File: config.mk
export PLATFORM = asap7
export DESIGN_NAME = game_turn_controller
export DESIGN_NICKNAME = d
export VERILOG_FILES = /design/src/rtl/game_pkg.sv /design/src/rtl/roll_settle_timer.sv /design/src/rtl/game_turn_controller.sv
export SDC_FILE = /design/constraint.sdc
export NUM_CORES = 1
export LEC_CHECK = 0
export BUFFER_PORTS_ARGS = -buffer_cell BUFx2_ASAP7_75t_R
export CORE_UTILIZATION = 33
export CORNER = BC
export CTS_CLUSTER_SIZE = 8
export DETAILED_ROUTE_END_ITERATION = 16
export PLACE_DENSITY = 0.57
export SYNTH_ARGS = -nofsm -noshare
export SYNTH_HDL_FRONTEND = slang
export SYNTH_HIERARCHICAL = 1
export SYNTH_MINIMUM_KEEP_SIZE = 0
export SYNTH_SLANG_ARGS = --single-unit
File: constraint.sdc
# times in ps, capacitances in fF
create_clock -name clk -period 292 [get_ports clk]
set_input_delay 43.8 -clock clk [delete_from_list [all_inputs] [get_ports clk]]
set_output_delay 43.8 -clock clk [all_outputs]
set_load 10 [all_outputs]
File: src/rtl/game_pkg.sv
// game_pkg: shared state encoding and default parameters for the turn controller.
package game_pkg;
  typedef enum logic [2:0] {
    IDLE    = 3'd0,
    AIM     = 3'd1,
    ROLLING = 3'd2,
    RESPAWN = 3'd3,
    WIN     = 3'd4,
    LOSE    = 3'd5
  } game_state_t;
  localparam int SHOTS_EASY_DEF = 15;
  localparam int SHOTS_HARD_DEF = 8;
  localparam int SETTLE_CYC_DEF = 16;
endpackage

File: src/rtl/roll_settle_timer.sv
// roll_settle_timer: pulses settled once endOfRoll has held for SETTLE_CYC consecutive enabled cycles.
module roll_settle_timer #(
  parameter int SETTLE_CYC = 16
) (
  input  logic clk,
  input  logic resetN,
  input  logic clr,
  input  logic en,
  input  logic endOfRoll,
  output logic settled
);
  localparam int CW = $clog2(SETTLE_CYC + 1);
  logic [CW-1:0] cnt_q, cnt_d;
  always_comb begin
    settled = en && endOfRoll && (cnt_q == CW'(SETTLE_CYC - 1));
    cnt_d   = cnt_q;
    if (clr || settled) cnt_d = '0;
    else if (en) cnt_d = endOfRoll ? cnt_q + CW'(1) : '0;
  end
  always_ff @(posedge clk or negedge resetN)
    if (!resetN) cnt_q <= '0;
    else cnt_q <= cnt_d;
endmodule

File: src/rtl/game_turn_controller.sv
// game_turn_controller: turn sequencing FSM with score and shot budget for the billiard game.
module game_turn_controller
  import game_pkg::*;
#(
  parameter int SHOTS_EASY = SHOTS_EASY_DEF,
  parameter int SHOTS_HARD = SHOTS_HARD_DEF,
  parameter int SETTLE_CYC = SETTLE_CYC_DEF,
  parameter int SCORE_W    = 4,
  parameter int SHOT_W     = 4
) (
  input  logic               clk,
  input  logic               resetN,
  input  logic               startN,
  input  logic               hitEnable,
  input  logic               endOfRoll,
  input  logic               increasePoint,
  input  logic               allBallsIn,
  input  logic               init0,
  input  logic               flag_hardMode,
  output logic               hitEnableStateMachine,
  output logic               whiteReset,
  output logic [SCORE_W-1:0] score,
  output logic [SHOT_W-1:0]  shotsLeft,
  output logic               gameWon,
  output logic               gameLost,
  output logic [2:0]         state
);
  game_state_t        state_q, state_d;
  logic [SCORE_W-1:0] score_q, score_d;
  logic [SHOT_W-1:0]  shots_q, shots_d;
  logic               scratch_q, scratch_d;
  logic               start_q, start_prev_q, start_p;
  logic               hit, settled, inc, pen, scratch;
  assign start_p = start_prev_q && !start_q;
  assign hit     = (state_q == AIM) && hitEnable;
  assign scratch = scratch_q || init0;
  roll_settle_timer #(.SETTLE_CYC(SETTLE_CYC)) u_settle (
    .clk      (clk),
    .resetN   (resetN),
    .clr      (hit),
    .en       (state_q == ROLLING),
    .endOfRoll(endOfRoll),
    .settled  (settled)
  );
  always_comb begin
    state_d   = state_q;
    scratch_d = scratch_q;
    shots_d   = shots_q;
    case (state_q)
      IDLE:     if (start_p) begin
                  state_d = AIM;
                  shots_d = flag_hardMode ? SHOT_W'(SHOTS_HARD) : SHOT_W'(SHOTS_EASY);
                end
      AIM:      if (hitEnable) begin
                  state_d   = ROLLING;
                  scratch_d = 1'b0;
                  shots_d   = (shots_q == '0) ? shots_q : shots_q - SHOT_W'(1);
                end
      ROLLING: begin
        scratch_d = scratch;
        if (settled)
          state_d = allBallsIn ? WIN : scratch ? RESPAWN : (shots_q == '0) ? LOSE : AIM;
      end
      RESPAWN:  state_d = (shots_q == '0) ? LOSE : AIM;
      default:  if (start_p) state_d = IDLE;
    endcase
  end
  // A pocket and a hard-mode scratch penalty in the same cycle cancel out.
  always_comb begin
    inc     = increasePoint && (state_q inside {AIM, ROLLING, RESPAWN});
    pen     = (state_q == RESPAWN) && flag_hardMode;
    score_d = score_q;
    if (state_q == IDLE && start_p) score_d = '0;
    else if (inc && !pen) score_d = (score_q == '1) ? score_q : score_q + SCORE_W'(1);
    else if (pen && !inc) score_d = (score_q == '0) ? score_q : score_q - SCORE_W'(1);
  end
  always_ff @(posedge clk or negedge resetN)
    if (!resetN) begin
      state_q      <= IDLE;
      score_q      <= '0;
      shots_q      <= '0;
      scratch_q    <= 1'b0;
      start_q      <= 1'b1;
      start_prev_q <= 1'b1;
    end else begin
      state_q      <= state_d;
      score_q      <= score_d;
      shots_q      <= shots_d;
      scratch_q    <= scratch_d;
      start_q      <= startN;
      start_prev_q <= start_q;
    end
  assign hitEnableStateMachine = (state_q == AIM);
  assign whiteReset            = (state_q == RESPAWN);
  assign gameWon               = (state_q == WIN);
  assign gameLost              = (state_q == LOSE);
  assign score                 = score_q;
  assign shotsLeft             = shots_q;
  assign state                 = state_q;
endmodule

File: asap7_excerpts/config.mk
# From asap7/config.mk (excerpt)
# The design's config.mk overrides what is set with ?=.
export DONT_USE_CELLS          = *x1p*_ASAP7* *xp*_ASAP7*
export DONT_USE_CELLS          += SDF* ICG*
export IO_PLACER_H             ?= M4
export IO_PLACER_V             ?= M5
export MIN_ROUTING_LAYER       ?= M2
export MIN_CLK_ROUTING_LAYER   ?= M4
export MAX_ROUTING_LAYER       ?= M7
File: asap7_excerpts/tech.lef
# From asap7/lef/asap7_tech_1x_201209.lef (excerpt)
LAYER M1
  TYPE ROUTING ;
  DIRECTION VERTICAL ;
  PITCH 0.036 ;
  WIDTH 0.018 ;
END M1
LAYER M2
  TYPE ROUTING ;
  DIRECTION HORIZONTAL ;
  WIDTH 0.018 ;
  PITCH 0.045 0.036 ;
END M2
LAYER M3
  TYPE ROUTING ;
  DIRECTION VERTICAL ;
  PITCH 0.036 ;
  WIDTH 0.018 ;
END M3
LAYER M4
  TYPE ROUTING ;
  DIRECTION HORIZONTAL ;
  PITCH 0.048 ;
  WIDTH 0.024 ;
END M4
LAYER M5
  TYPE ROUTING ;
  DIRECTION VERTICAL ;
  PITCH 0.048 ;
  WIDTH 0.024 ;
END M5
LAYER M6
  TYPE ROUTING ;
  DIRECTION HORIZONTAL ;
  PITCH 0.064 ;
  WIDTH 0.032 ;
END M6
LAYER M7
  TYPE ROUTING ;
  DIRECTION VERTICAL ;
  PITCH 0.064 ;
  WIDTH 0.032 ;
  TYPE ROUTING ;
  DIRECTION VERTICAL ;
END M7
# From asap7/lef/asap7sc7p5t_28_R_1x_220121a.lef (excerpt)
SITE asap7sc7p5t
  CLASS CORE ;
  SIZE 0.054 BY 0.270 ;
END asap7sc7p5t
File: asap7_excerpts/setRC.tcl
# From asap7/setRC.tcl (excerpt)
# kohm/um and fF/um, for estimates until the routed wires are extracted.
set_layer_rc -layer M2 -resistance 4.62311E-02 -capacitance 1.84542E-01
set_layer_rc -layer M3 -resistance 3.63251E-02 -capacitance 1.53955E-01
set_layer_rc -layer M4 -resistance 2.03083E-02 -capacitance 1.89434E-01
set_layer_rc -layer M5 -resistance 1.93005E-02 -capacitance 1.71593E-01
set_layer_rc -layer M6 -resistance 1.18619E-02 -capacitance 1.76146E-01
set_layer_rc -layer M7 -resistance 1.25311E-02 -capacitance 1.47030E-01
set_wire_rc -signal -resistance 3.23151E-02 -capacitance 1.73323E-01
set_wire_rc -clock -resistance 5.13971E-02 -capacitance 1.44549E-01
File: asap7_excerpts/cells.lib
/* An excerpt, not the whole library; the values are those that the flow read. It holds, for a
   selection of cell families, the type with the most total area after synthesis of the first run.
   It also covers part of the worst setup path after layout of the first run. Some of that path's
   arcs have their delay table, in full. Further tables are examples, with their first few index
   points only. All files have the units and conditions of the first. Everything else is left out.
   */
/* asap7/lib/NLDM/asap7sc7p5t_AO_RVT_FF_nldm_211120.lib.gz */
library (asap7sc7p5t_AO_RVT_FF_nldm_211120) {
  delay_model : table_lookup;
  capacitive_load_unit (1,ff);
  leakage_power_unit : "1pW";
  time_unit : "1ps";
  voltage_unit : "1V";
  nom_temperature : 0;
  nom_voltage : 0.77;
  operating_conditions (PVT_0P77V_0C) {
    process : 1;
    temperature : 0;
    voltage : 0.77;
  }
  cell (AO21x1_ASAP7_75t_R) {
    area : 0.08748;
    leakage_power () {
      value : 82.0151;
    }
    pin (Y) {
      direction : output;
      function : "(A1 * A2) + (B)";
    }
    pin (A1) {
      direction : input;
      capacitance : 0.620008;
    }
    pin (A2) {
      direction : input;
      capacitance : 0.634173;
    }
    pin (B) {
      direction : input;
      capacitance : 0.634463;
    }
  }
}
/* asap7/lib/NLDM/asap7sc7p5t_INVBUF_RVT_FF_nldm_220122.lib.gz */
library (asap7sc7p5t_INVBUF_RVT_FF_nldm_211120) {
  lu_table_template (delay_template_7x7_x1) {
    variable_1 : input_net_transition;
    variable_2 : total_output_net_capacitance;
  }
  power_lut_template (power_template_7x7_x1) {
    variable_1 : input_transition_time;
    variable_2 : total_output_net_capacitance;
  }
  cell (BUFx2_ASAP7_75t_R) {
    area : 0.0729;
    pin (Y) {
      direction : output;
      function : "A";
      timing () {
        related_pin : "A";
        timing_sense : positive_unate;
        timing_type : combinational;
        cell_rise (delay_template_7x7_x1) {
          index_1 ("5, 10, 20, 40, 80, 160, 320");
          index_2 ("1.44, 2.88, 5.76, 11.52, 23.04, 46.08, 92.16");
          values ( \
            "12.833, 15.1458, 19.2469, 27.0069, 42.2618, 72.6543, 133.354", \
            "14.375, 16.6819, 20.7855, 28.5441, 43.7948, 74.1835, 134.892", \
            "17.1077, 19.4002, 23.4934, 31.2509, 46.5124, 76.8973, 137.61", \
            "20.8177, 23.184, 27.2907, 35.1222, 50.3904, 80.7705, 141.482", \
            "25.6039, 28.1015, 32.3042, 40.0777, 55.4388, 85.8452, 146.558", \
            "31.6728, 34.398, 38.8072, 46.5747, 61.8341, 92.0182, 152.527", \
            "38.4882, 41.6179, 46.4592, 54.3858, 69.8277, 100.137, 160.306" \
          );
        }
      }
    }
    pin (A) {
      direction : input;
      capacitance : 0.577042;
    }
  }
  cell (INVx1_ASAP7_75t_R) {
    area : 0.04374;
    leakage_power () {
      value : 32.6162;
    }
    pin (Y) {
      direction : output;
      function : "!A";
      internal_power () {
        related_pin : "A";
        rise_power (power_template_7x7_x1) {
          index_1 ("5, 10");
          index_2 ("0.72, 1.44, 2.88");
          values ( \
            "0.156114, 0.160783, 0.164614", \
            "0.150311, 0.153121, 0.155965" \
          );
        }
      }
    }
    pin (A) {
      direction : input;
      capacitance : 0.683716;
    }
  }
  cell (INVx5_ASAP7_75t_R) {
    area : 0.10206;
    pin (Y) {
      direction : output;
      function : "!A";
      timing () {
        related_pin : "A";
        timing_sense : negative_unate;
        timing_type : combinational;
        cell_fall (delay_template_7x7_x1) {
          index_1 ("5, 10, 20, 40, 80, 160, 320");
          index_2 ("2.88, 5.76, 11.52, 23.04, 46.08, 92.16, 184.32");
          values ( \
            "4.2963, 5.71274, 8.4638, 13.9009, 24.7266, 46.3062, 89.5788", \
            "5.29277, 7.09776, 9.98421, 15.3838, 26.2442, 47.8153, 91.0923", \
            "6.59726, 9.01964, 12.7441, 18.609, 29.4191, 51.0346, 94.1429", \
            "8.20061, 11.4463, 16.4159, 24.1455, 35.9509, 57.5018, 100.536", \
            "10.0308, 14.3484, 21.0467, 31.2758, 46.7958, 70.3923, 113.808", \
            "11.8806, 17.6703, 26.6137, 40.3296, 61.1463, 92.1672, 139.782", \
            "12.97, 20.6171, 32.727, 51.0755, 79, 120.344, 182.372" \
          );
        }
      }
    }
    pin (A) {
      direction : input;
      capacitance : 3.22842;
    }
  }
}
/* asap7/lib/NLDM/asap7sc7p5t_OA_RVT_FF_nldm_211120.lib.gz */
library (asap7sc7p5t_OA_RVT_FF_nldm_211120) {
  cell (OAI21x1_ASAP7_75t_R) {
    area : 0.11664;
    leakage_power () {
      value : 91.5746;
    }
    pin (Y) {
      direction : output;
      function : "(!A1 * !A2) + (!B)";
    }
    pin (A1) {
      direction : input;
      capacitance : 1.23921;
    }
    pin (A2) {
      direction : input;
      capacitance : 1.07892;
    }
    pin (B) {
      direction : input;
      capacitance : 1.37889;
    }
  }
}
/* asap7/lib/NLDM/asap7sc7p5t_SIMPLE_RVT_FF_nldm_211120.lib.gz */
library (asap7sc7p5t_SIMPLE_RVT_FF_nldm_250407) {
  cell (AND3x1_ASAP7_75t_R) {
    area : 0.08748;
    cell_leakage_power : 64.4823;
    leakage_power () {
      value : 64.4823;
    }
    pin (Y) {
      direction : output;
      function : "(A * B * C)";
    }
    pin (A) {
      direction : input;
      capacitance : 0.653322;
    }
    pin (B) {
      direction : input;
      capacitance : 0.612447;
    }
    pin (C) {
      direction : input;
      capacitance : 0.645417;
    }
  }
}
/* asap7/lib/NLDM/asap7sc7p5t_SEQ_RVT_FF_nldm_220123.lib */
library (asap7sc7p5t_SEQ_RVT_FF_nldm_220123) {
  power_lut_template (passive_power_template_7x1) {
    variable_1 : input_transition_time;
  }
  cell (DFFASRHQNx1_ASAP7_75t_R) {
    area : 0.37908;
    leakage_power () {
      value : 190.671;
    }
    pin (QN) {
      direction : output;
      function : "IQN";
    }
    pin (CLK) {
      direction : input;
      capacitance : 0.503152;
      internal_power () {
        when : "(!D * !RESETN * !SETN * !QN)";
        rise_power (passive_power_template_7x1) {
          index_1 ("5, 10, 20");
          values ( \
            "0.3345, 0.32966, 0.324972" \
          );
        }
      }
    }
    pin (D) {
      direction : input;
      capacitance : 0.623429;
    }
    pin (RESETN) {
      direction : input;
      capacitance : 0.802909;
    }
    pin (SETN) {
      direction : input;
      capacitance : 1.16446;
    }
    ff (IQN,IQNN) {
      clear : "!SETN";
      clocked_on : "CLK";
      next_state : "!D";
      preset : "!RESETN";
    }
  }
}
* Use of the excerpt's cells after synthesis of the first run
** Instances and area
- DFFASRHQNx1 :: count 19, total area 7.203 µm²
- INVx1 :: count 23, total area 1.006 µm²
- AND3x1 :: count 11, total area 0.962 µm²
- AO21x1 :: count 9, total area 0.787 µm²
- OAI21x1 :: count 6, total area 0.700 µm²
- INVx5 :: count 1, total area 0.102 µm²
- BUFx2 :: count 1, total area 0.073 µm²
- other types (27) :: count 67, total area 7.436 µm²
- all cells :: count 137, total area 18.269 µm²

* Cell delays on the worst setup path of the routed design of the first run
With extracted wires. A load is pins plus wire; the timer also models wire resistance, so a delay can differ from the table's value at that load.
** Start of the path
- Path kind :: register to output
- Clock arrival at the launching flip-flop :: 35.5 ps
** Arc by arc
- DFFASRHQNx1 :: arc CLK -> QN, edge in and out rise -> rise, input wire delay 0.0 ps, slew at the input 28.3 ps, load 11.10 fF, arc delay 76.4 ps, output arrival 111.9 ps
- INVx5 :: arc A -> Y, edge in and out rise -> fall, input wire delay 1.6 ps, slew at the input 77.0 ps, load 2.23 fF, arc delay 8.9 ps, output arrival 122.3 ps
- OR3x2 :: arc C -> Y, edge in and out fall -> fall, input wire delay 0.2 ps, slew at the input 13.6 ps, load 10.50 fF, arc delay 39.3 ps, output arrival 161.8 ps
- INVx1 :: arc A -> Y, edge in and out fall -> rise, input wire delay 0.9 ps, slew at the input 35.7 ps, load 2.86 fF, arc delay 20.1 ps, output arrival 182.9 ps
- BUFx2 :: arc A -> Y, edge in and out rise -> rise, input wire delay 0.3 ps, slew at the input 25.5 ps, load 10.19 fF, arc delay 29.9 ps, output arrival 213.1 ps
** At the end point
- Arrival time :: 214.2 ps
- Required time :: 248.2 ps
- Path slack :: 34.0 ps

==> results of run 1 <==
-- area by class of cell --
class	count	area [sq um]
Sequential cell	19	7.20
Tap cell	54	1.57
Tie cell	19	0.831
Inverter	25	1.20
Clock buffer	4	0.452
Fill cell	284	31.7
Timing Repair Buffer	23	1.68
Multi-Input combinational cell	87	9.27
-- cells in the mapped netlist (all sizes together) (2+ instances only) --
library cell	n	area, sq um
AND4	6	0.627
OAI21	6	0.700
INV	25	1.20
TIEHI	2	0.0875
AND2	3	0.262
AOI21	3	0.350
OA211	4	0.467
DFFASRHQN	19	7.20
BUF	4	0.510
NOR2	5	0.437
NAND2	6	0.525
OR4	3	0.306
OAI22	2	0.292
XNOR2	2	0.321
AO32	2	0.233
AND3	12	1.06
OR3	6	0.554
OA21	5	0.510
AOI211	2	0.350
AO22	3	0.394
AO21	11	0.991
-- worst register-to-register path: cells and delay by family (launching register included) --
family	cells	stage delay, ps
flops	1	58
compound gates	3	55
simple gates	3	68
buf+inv	2	50
-- flip-flops by register name, summed over array words and instances (netlist names) --
register and count:
u_settle/cnt_q 5, start_prev_q 1, scratch_q 1, state 3
start_q 1, score 4, shotsLeft 4
-- worst max path at each step --
stage	endpoint	cells past startpoint	slack [ps]
after floorplan	state[1]	9	39
after global placement	state[1]	8	57
after detailed placement	state[1]	8	53
after CTS	hitEnableStateMachine	4	34
after global routing	hitEnableStateMachine	4	28
final	hitEnableStateMachine	4	34
-- power breakdown --
group          switching [mW]  internal, mW
Sequential             0.0624         0.144
Combinational           0.291         0.187
Clock                  0.0335        0.0371
-- cell families (layout without fill, tap and decap cells) --
kind of cell / count (synthesis) / count (layout) / share of synthesized area (%)
xor gates and xnor gates: 3 / 3 / 2.63
DFF: 19 / 19 / 39.4
AOI/OAI and AO/OA: 41 / 41 / 26.3
buffers and inverters: 29 / 52 / 9.34
other: 2 / 19 / 0.479
and+or+nand+nor: 43 / 43 / 21.8
-- routing by layer --
metal	routed length [microns]	vias up	track usage, %
M1	-	539	-
M2	131	755	10.1
M3	180	70	10.6
M4	26	17	1.94
M5	12	0	1.35
M6	0	0	0
M7	0	-	0
==> flow_metrics.tcl, run 1 <==
set metrics [dict create \
    place_congestion 0.532 \
    path_buf_inv 3 \
    reg2reg_slack_ps 49 \
    first_global_vias 1323 \
    cts_sinks 19 \
    period_needed_ps 258 \
    cp-start-kind "register" \
    netlist_instances 137 \
    num_rows 27 \
    tightest_slew_ps 77.0 \
    dieArea_sq_um 89.1 \
    hold_violations 0 \
    dp_cells 227 \
    drt_iter0_markers 18 \
    crit_path_top_delay_cell "DFFASRHQNx1" \
    fmax_mhz 3880 \
    synth_cell_type_count 34 \
    ys_ff_latch 19 \
    end_kind "output port" \
    numCtsBuffers 3 \
    cts_setup_buffers 0 \
    worstHoldStart "startN" \
    syn_area_sq_um 18.3 \
    hold_class "in2reg" \
    core_area_sq_um 53.9 \
    die_w_microns 9.44 \
    port_buffers 23 \
    place_ws_ps 53.2 \
    vias 1381 \
    area_growth_pct 21.5 \
    holdPathStages 1 \
    p_leak_nw 10.2 \
    routed_wl_microns 352 \
    io_pins 24 \
    die_y_microns 9.44 \
    slew_violations 0 \
    critPathLaunch "state[1]" \
    crit_chain "INVx5, OR3x2, INVx1, BUFx2" \
    status "finished clean" \
    peakVddDrop_mv 4.21 \
    hold_ws_ps 6.53 \
    setup_viol 0 \
    layout-drive-gt1-share_pct 29.9 \
    n_antenna_cell 0 \
    r2r_cells 8 \
    worst_r2r_endpoint "state[1]" \
    final_common_cell "BUFx2" \
    yosys_warnings 33 \
    drt_pre_antenna_iters 4 \
    critPathRequiredTime_ps 248 \
    rsz0062_at_grt "no" \
    cts_tree "built" \
    cts-resized-gates 0 \
    r2r_start "state[0]" \
    whs_endpoint "start_q" \
    instances_no_fill 231 \
    dpl.hpwl_microns 269 \
    drc 0 \
    p_total_mw 0.755 \
    setup_tns_ps 0 \
    layout_common_cells "26 x BUFx2, 23 x INVx1, 19 x DFFASRHQNx1, 19 x TIEHIx1, 11 x AND3x1" \
    initial_core_util_pct 33.9 \
    final_util_pct 41.2 \
    p_per_area_mw_per_mm2 34000 \
    wire_per_inst_microns 1.52 \
    fin_area_sq_um 22.2 \
    cts_buffer_depth 2 \
    layout_worst_path_cycle_share_pct 88.3 \
    gr-total-overflow 0 \
    crit_family "flip-flops" \
    cap_violations 0 \
    postCtsHoldBufs 0 \
    worstPathArrival_ps 214 \
    ys_seq_area_share_pct 39.4 \
    cts.clk_slew.worst_paths_ps 28 \
    grtUsageTotal_pct 4.95 \
    synth.avg_cell_area_sq_um 0.133 \
    drtAntennaViolNets 0 \
    finClkSkew_ps 4.22 \
    placed_area_sq_um 21.8 \
    grt_max_degree 20 \
    clockRootBuffer "BUFx2" \
    synth_flop_cell "DFFASRHQNx1" \
    grt_pass1_wl_microns 568 \
    cp_max_fo 12 \
    nets 187 \
    fin_ws_ps 34.0 \
    worstSetupPathType "reg2out" \
    clk_latency_ps 36 \
    cpPeakStageDelay_ps 76 \
    viasPerCell 5.98 \
    ctsHtreeMaxLevel 1 \
    relSlewSlack_pct 75.9 \
    ys_async_sr_fraction_pct 100 \
]
No activity file was read; power rests on OpenSTA's default activity.
==> inputs of run 2 (changes only) <==
--- a/config.mk
+++ b/config.mk
@@ -10,7 +10,7 @@
 export CORNER = BC
 export CTS_CLUSTER_SIZE = 8
 export DETAILED_ROUTE_END_ITERATION = 16
-export PLACE_DENSITY = 0.57
+export PLACE_DENSITY_LB_ADDON = 0.2
 export SYNTH_ARGS = -nofsm -noshare
 export SYNTH_HDL_FRONTEND = slang
 export SYNTH_HIERARCHICAL = 1
==> run 2 against run 1 <==
Effect of this change:
- sequential share of layout area is 0.24 points higher
- via count is 0.65% higher
- die area stayed put
- wire length is 3.4% higher
- clock skew is 0.66 ps lower
- first-iteration DRC count is 39% higher
- non-clock buffer count stayed put
- cell area is 0.72% lower
- clock-buffer cell count stayed put
- global-route usage is 0.089 points higher
- critical endpoint unchanged
- fmax is 0.69% higher
==> flow_metrics.tcl, run 2 (synthesized netlist as in run 1, its figures left out) <==
set metrics [dict create \
    finClkSkew_ps 3.56 \
    largest_reg_flops 5 \
    routed_wl_microns 364 \
    grtUsageTotal_pct 5.04 \
    nets 187 \
    cts_sinks 19 \
    fin_ws_ps 35.8 \
    multi_input_area_sq_um 9.27 \
    layout_common_cells "27 x BUFx2, 23 x INVx1, 19 x DFFASRHQNx1, 19 x TIEHIx1, 11 x AND3x1" \
    initial_core_util_pct 33.9 \
    port_buffers 23 \
    worstPathArrival_ps 212 \
    setup_viol 0 \
    setup_tns_ps 0 \
    ctsHtreeMaxLevel 1 \
    n_fill_cell 282 \
    place_congestion 0.518 \
    m2_length_microns 138 \
    io_pins 24 \
    layout-drive-gt1-share_pct 29.9 \
    final_common_cell "BUFx2" \
    numCtsBuffers 3 \
    critPathRequiredTime_ps 248 \
    final_util_pct 40.9 \
    rsz0062_at_grt "no" \
    dpl.hpwl_microns 283 \
    period_needed_ps 256 \
    peakVddDrop_mv 3.99 \
    layout_worst_path_cycle_share_pct 87.7 \
    die_y_microns 9.44 \
    num_rows 27 \
    seq_area_sq_um 7.20 \
    cp-start-kind "register" \
    drc 0 \
    end_kind "output port" \
    p_leak_nw 10.0 \
    hold_violations 0 \
    cp_max_fo 12 \
    viasPerCell 6.02 \
    cts.clk_slew.worst_paths_ps 26 \
    wl_m4_microns 29 \
    core_area_sq_um 53.9 \
    status "finished clean" \
    grt_pass1_wl_microns 571 \
    area_growth_pct 20.7 \
    dieArea_sq_um 89.1 \
    fmax_mhz 3900 \
    postCtsHoldBufs 0 \
    vias 1390 \
    place_ws_ps 53.7 \
    grt_max_degree 20 \
    cts_buffer_depth 2 \
    drt_pre_antenna_iters 4 \
    p_total_mw 0.736 \
    p_per_area_mw_per_mm2 33400 \
    worstSetupPathType "reg2out" \
    n_antenna_cell 0 \
    drtAntennaViolNets 0 \
    largest_register "u_settle/cnt_q" \
    cts_tree "built" \
    drt_iter0_markers 25 \
    cts-resized-gates 0 \
    slew_violations 0 \
    routed-wl-m3_microns 184 \
    cap_violations 0 \
    gr-total-overflow 0 \
    die_w_microns 9.44 \
    wire_per_inst_microns 1.58 \
    tightest_slew_ps 78.1 \
    clk_latency_ps 34 \
    relSlewSlack_pct 75.6 \
    hold_class "in2reg" \
    clockRootBuffer "BUFx2" \
    first_global_vias 1317 \
    cts_setup_buffers 0 \
]
-- run 2: cell count changes in the layout (fill, tap and decap cells not counted) --
| cell | previous run | this run |
|---|---|---|
| BUFx12 | 1 | 0 |
| BUFx2 | 26 | 27 |
-- run 2: final cells by class --
| type | instances | share of cell area (%) |
|---|---|---|
| Tap cell | 54 | 7.14 |
| Sequential cell | 19 | 32.7 |
| Tie cell | 19 | 3.77 |
| Inverter | 25 | 5.42 |
| Timing Repair Buffer | 23 | 7.61 |
| Multi-Input combinational cell | 87 | 42.1 |
| Clock buffer | 4 | 1.32 |
-- run 2: per-stage QoR --
step | hold WS (ps) | std cells | area [sq um]
6_report | 6.79 | 231 | 22.0
5_1_grt | 4.53 | 231 | 22.0
4_1_cts | 5.92 | 231 | 22.0
3_5_place_dp | 38.2 | 227 | 21.8
3_3_place_gp | 37.9 | 227 | 21.8
2_1_floorplan | 18.0 | 154 | 19.0
-- run 2: worst paths after layout --
check                                  start               endpoint  slack (ps)  cells after the start
setup / recovery                    state[1]  hitEnableStateMachine          36                      4
hold / removal                        startN                start_q           7                      1
setup reg to reg                    state[0]               state[1]          49                      8
hold reg to reg            u_settle/cnt_q[4]      u_settle/cnt_q[4]          38                      1
max in group asynchronous             resetN                start_q         242                      1
min in group asynchronous             resetN           shotsLeft[2]          15                      1
-- run 2: power breakdown --
| part | internal (mW) | switching [mW] |
|---|---|---|
| logic | 0.187 | 0.293 |
| clock network | 0.0184 | 0.0312 |
| registers | 0.144 | 0.0622 |
-- run 2: critical path: stages, from the launching register on --
cell and delay (ps):
DFFASRHQNx1 75, INVx5 9, OR3x2 39, INVx1 20, BUFx2 30
-- run 2: metal layers --
layer / share of wire (%) / GRT usage (%)
M5: 3.0 / 1.64
M6: 0 / 0
M2: 38 / 10.8
M7: 0 / 0
M3: 51 / 10.3
M4: 8.0 / 1.67
==> inputs of run 3 (changes only) <==
--- a/config.mk
+++ b/config.mk
@@ -6,7 +6,7 @@
 export NUM_CORES = 1
 export LEC_CHECK = 0
 export BUFFER_PORTS_ARGS = -buffer_cell BUFx2_ASAP7_75t_R
-export CORE_UTILIZATION = 33
+export CORE_UTILIZATION = 50
 export CORNER = BC
 export CTS_CLUSTER_SIZE = 8
 export DETAILED_ROUTE_END_ITERATION = 16
==> run 3 against run 2 <==
Effect of this change:
- sequential share of layout area increased by 0.20 points
- largest cell class unchanged
- wire length decreased by 9.1%
- total power increased by 2.5%
==> flow_metrics.tcl, run 3 (synthesized netlist as in run 1, its figures left out) <==
set metrics [dict create \
    status "finished clean" \
    setup_tns_ps 0 \
    hold_class "in2reg" \
    cts_setup_buffers 0 \
    gr-total-overflow 0 \
    final_common_cell "BUFx2" \
    grt_max_degree 20 \
    cpPeakStageDelay_ps 76 \
    peakVddDrop_mv 6.45 \
    clockRootBuffer "BUFx2" \
    cap_violations 0 \
    grtUsageTotal_pct 6.60 \
    n_fill_cell 214 \
    cts_tree "built" \
    die_y_microns 8.04 \
    reg2reg_slack_ps 46 \
    crit_family "flip-flops" \
    end_kind "output port" \
    first_global_vias 1288 \
    place_congestion 0.486 \
    dp_cells 217 \
    area_growth_pct 20.0 \
    cts_sinks 19 \
    cts_buffer_depth 2 \
    n_antenna_cell 0 \
    postCtsHoldBufs 0 \
    drt_iter0_markers 15 \
    worstPathArrival_ps 212 \
    critPathRequiredTime_ps 248 \
    routed_wl_microns 331 \
    io_pins 24 \
    final_util_pct 61.5 \
    die_w_microns 8.04 \
    layout-drive-gt1-share_pct 29.9 \
    drt_pre_antenna_iters 3 \
    path_buf_inv 3 \
    layout_worst_path_cycle_share_pct 87.8 \
    core_area_sq_um 35.6 \
    dpl.hpwl_microns 253 \
    finClkSkew_ps 2.85 \
    cp-start-kind "register" \
    fmax_mhz 3900 \
    viasPerCell 6.25 \
    cts-resized-gates 0 \
    relSlewSlack_pct 75.5 \
    hold_violations 0 \
    p_per_area_mw_per_mm2 34400 \
    slew_violations 0 \
    num_rows 22 \
    dieArea_sq_um 64.7 \
    instances_no_fill 221 \
    largest_reg_flops 5 \
    hold_ws_ps 4.64 \
    cp_max_fo 12 \
    initial_core_util_pct 51.3 \
    crit_chain "INVx5, OR3x2, INVx1, BUFx2" \
    vias 1382 \
    setup_viol 0 \
    drtAntennaViolNets 0 \
    period_needed_ps 256 \
    crit_path_top_delay_cell "DFFASRHQNx1" \
    numCtsBuffers 3 \
    port_buffers 23 \
    rsz0062_at_grt "no" \
    grt_pass1_wl_microns 554 \
    wire_per_inst_microns 1.50 \
    ctsHtreeMaxLevel 1 \
    worstSetupPathType "reg2out" \
    largest_register "u_settle/cnt_q" \
    tightest_slew_ps 78.3 \
    drc 0 \
    p_leak_nw 10.2 \
    nets 187 \
    layout_common_cells "26 x BUFx2, 23 x INVx1, 19 x DFFASRHQNx1, 19 x TIEHIx1, 11 x AND3x1" \
    cts.clk_slew.worst_paths_ps 26 \
    clk_latency_ps 35 \
]
run 3: cell count changes in the layout (fill, tap and decap cells not counted):
cell	change
BUFx2	-1
BUFx12	+1
run 3: power breakdown:
group	switching (mW)	internal (mW)
sequential	0.0621	0.144
clock	0.0329	0.0371
combinational	0.291	0.187
total	0.386	0.368
run 3: stage by stage:
stage	setup WS [ps]	area [sq um]	total power, mW
2_1_floorplan	39.3	19.0	0.639
3_3_place_gp	59.5	21.5	0.681
3_5_place_dp	51.8	21.5	0.687
4_1_cts	37.2	21.9	0.755
5_1_grt	28.3	21.9	0.778
6_report	35.8	21.9	0.755
run 3: metal layers:
metal,wire length [microns],vias up,track usage [%]
M7,0,-,0
M6,0,0,0
M5,14,0,2.91
M4,32,15,2.64
M3,155,69,12.2
M2,128,759,14.9
M1,-,539,-
run 3: path summary, 6_finish.rpt:
| kind | start | cells after the start | end |
|---|---|---|---|
| setup / recovery | state[1] | 4 | hitEnableStateMachine |
| min in group asynchronous | resetN | 1 | scratch_q |
| setup reg to reg | state[0] | 8 | state[1] |
| max in group asynchronous | resetN | 1 | start_prev_q |
| hold reg to reg | start_q | 1 | start_prev_q |
| hold / removal | startN | 1 | start_q |
run 3: area by class of cell:
class | instances | area (sq um) | area share (%)
Tap cell | 44 | 1.28 | 5.85
Sequential cell | 19 | 7.20 | 32.9
Tie cell | 19 | 0.831 | 3.79
Multi-Input combinational cell | 87 | 9.27 | 42.3
Clock buffer | 4 | 0.452 | 2.06
Timing Repair Buffer | 23 | 1.68 | 7.65
Inverter | 25 | 1.20 | 5.46
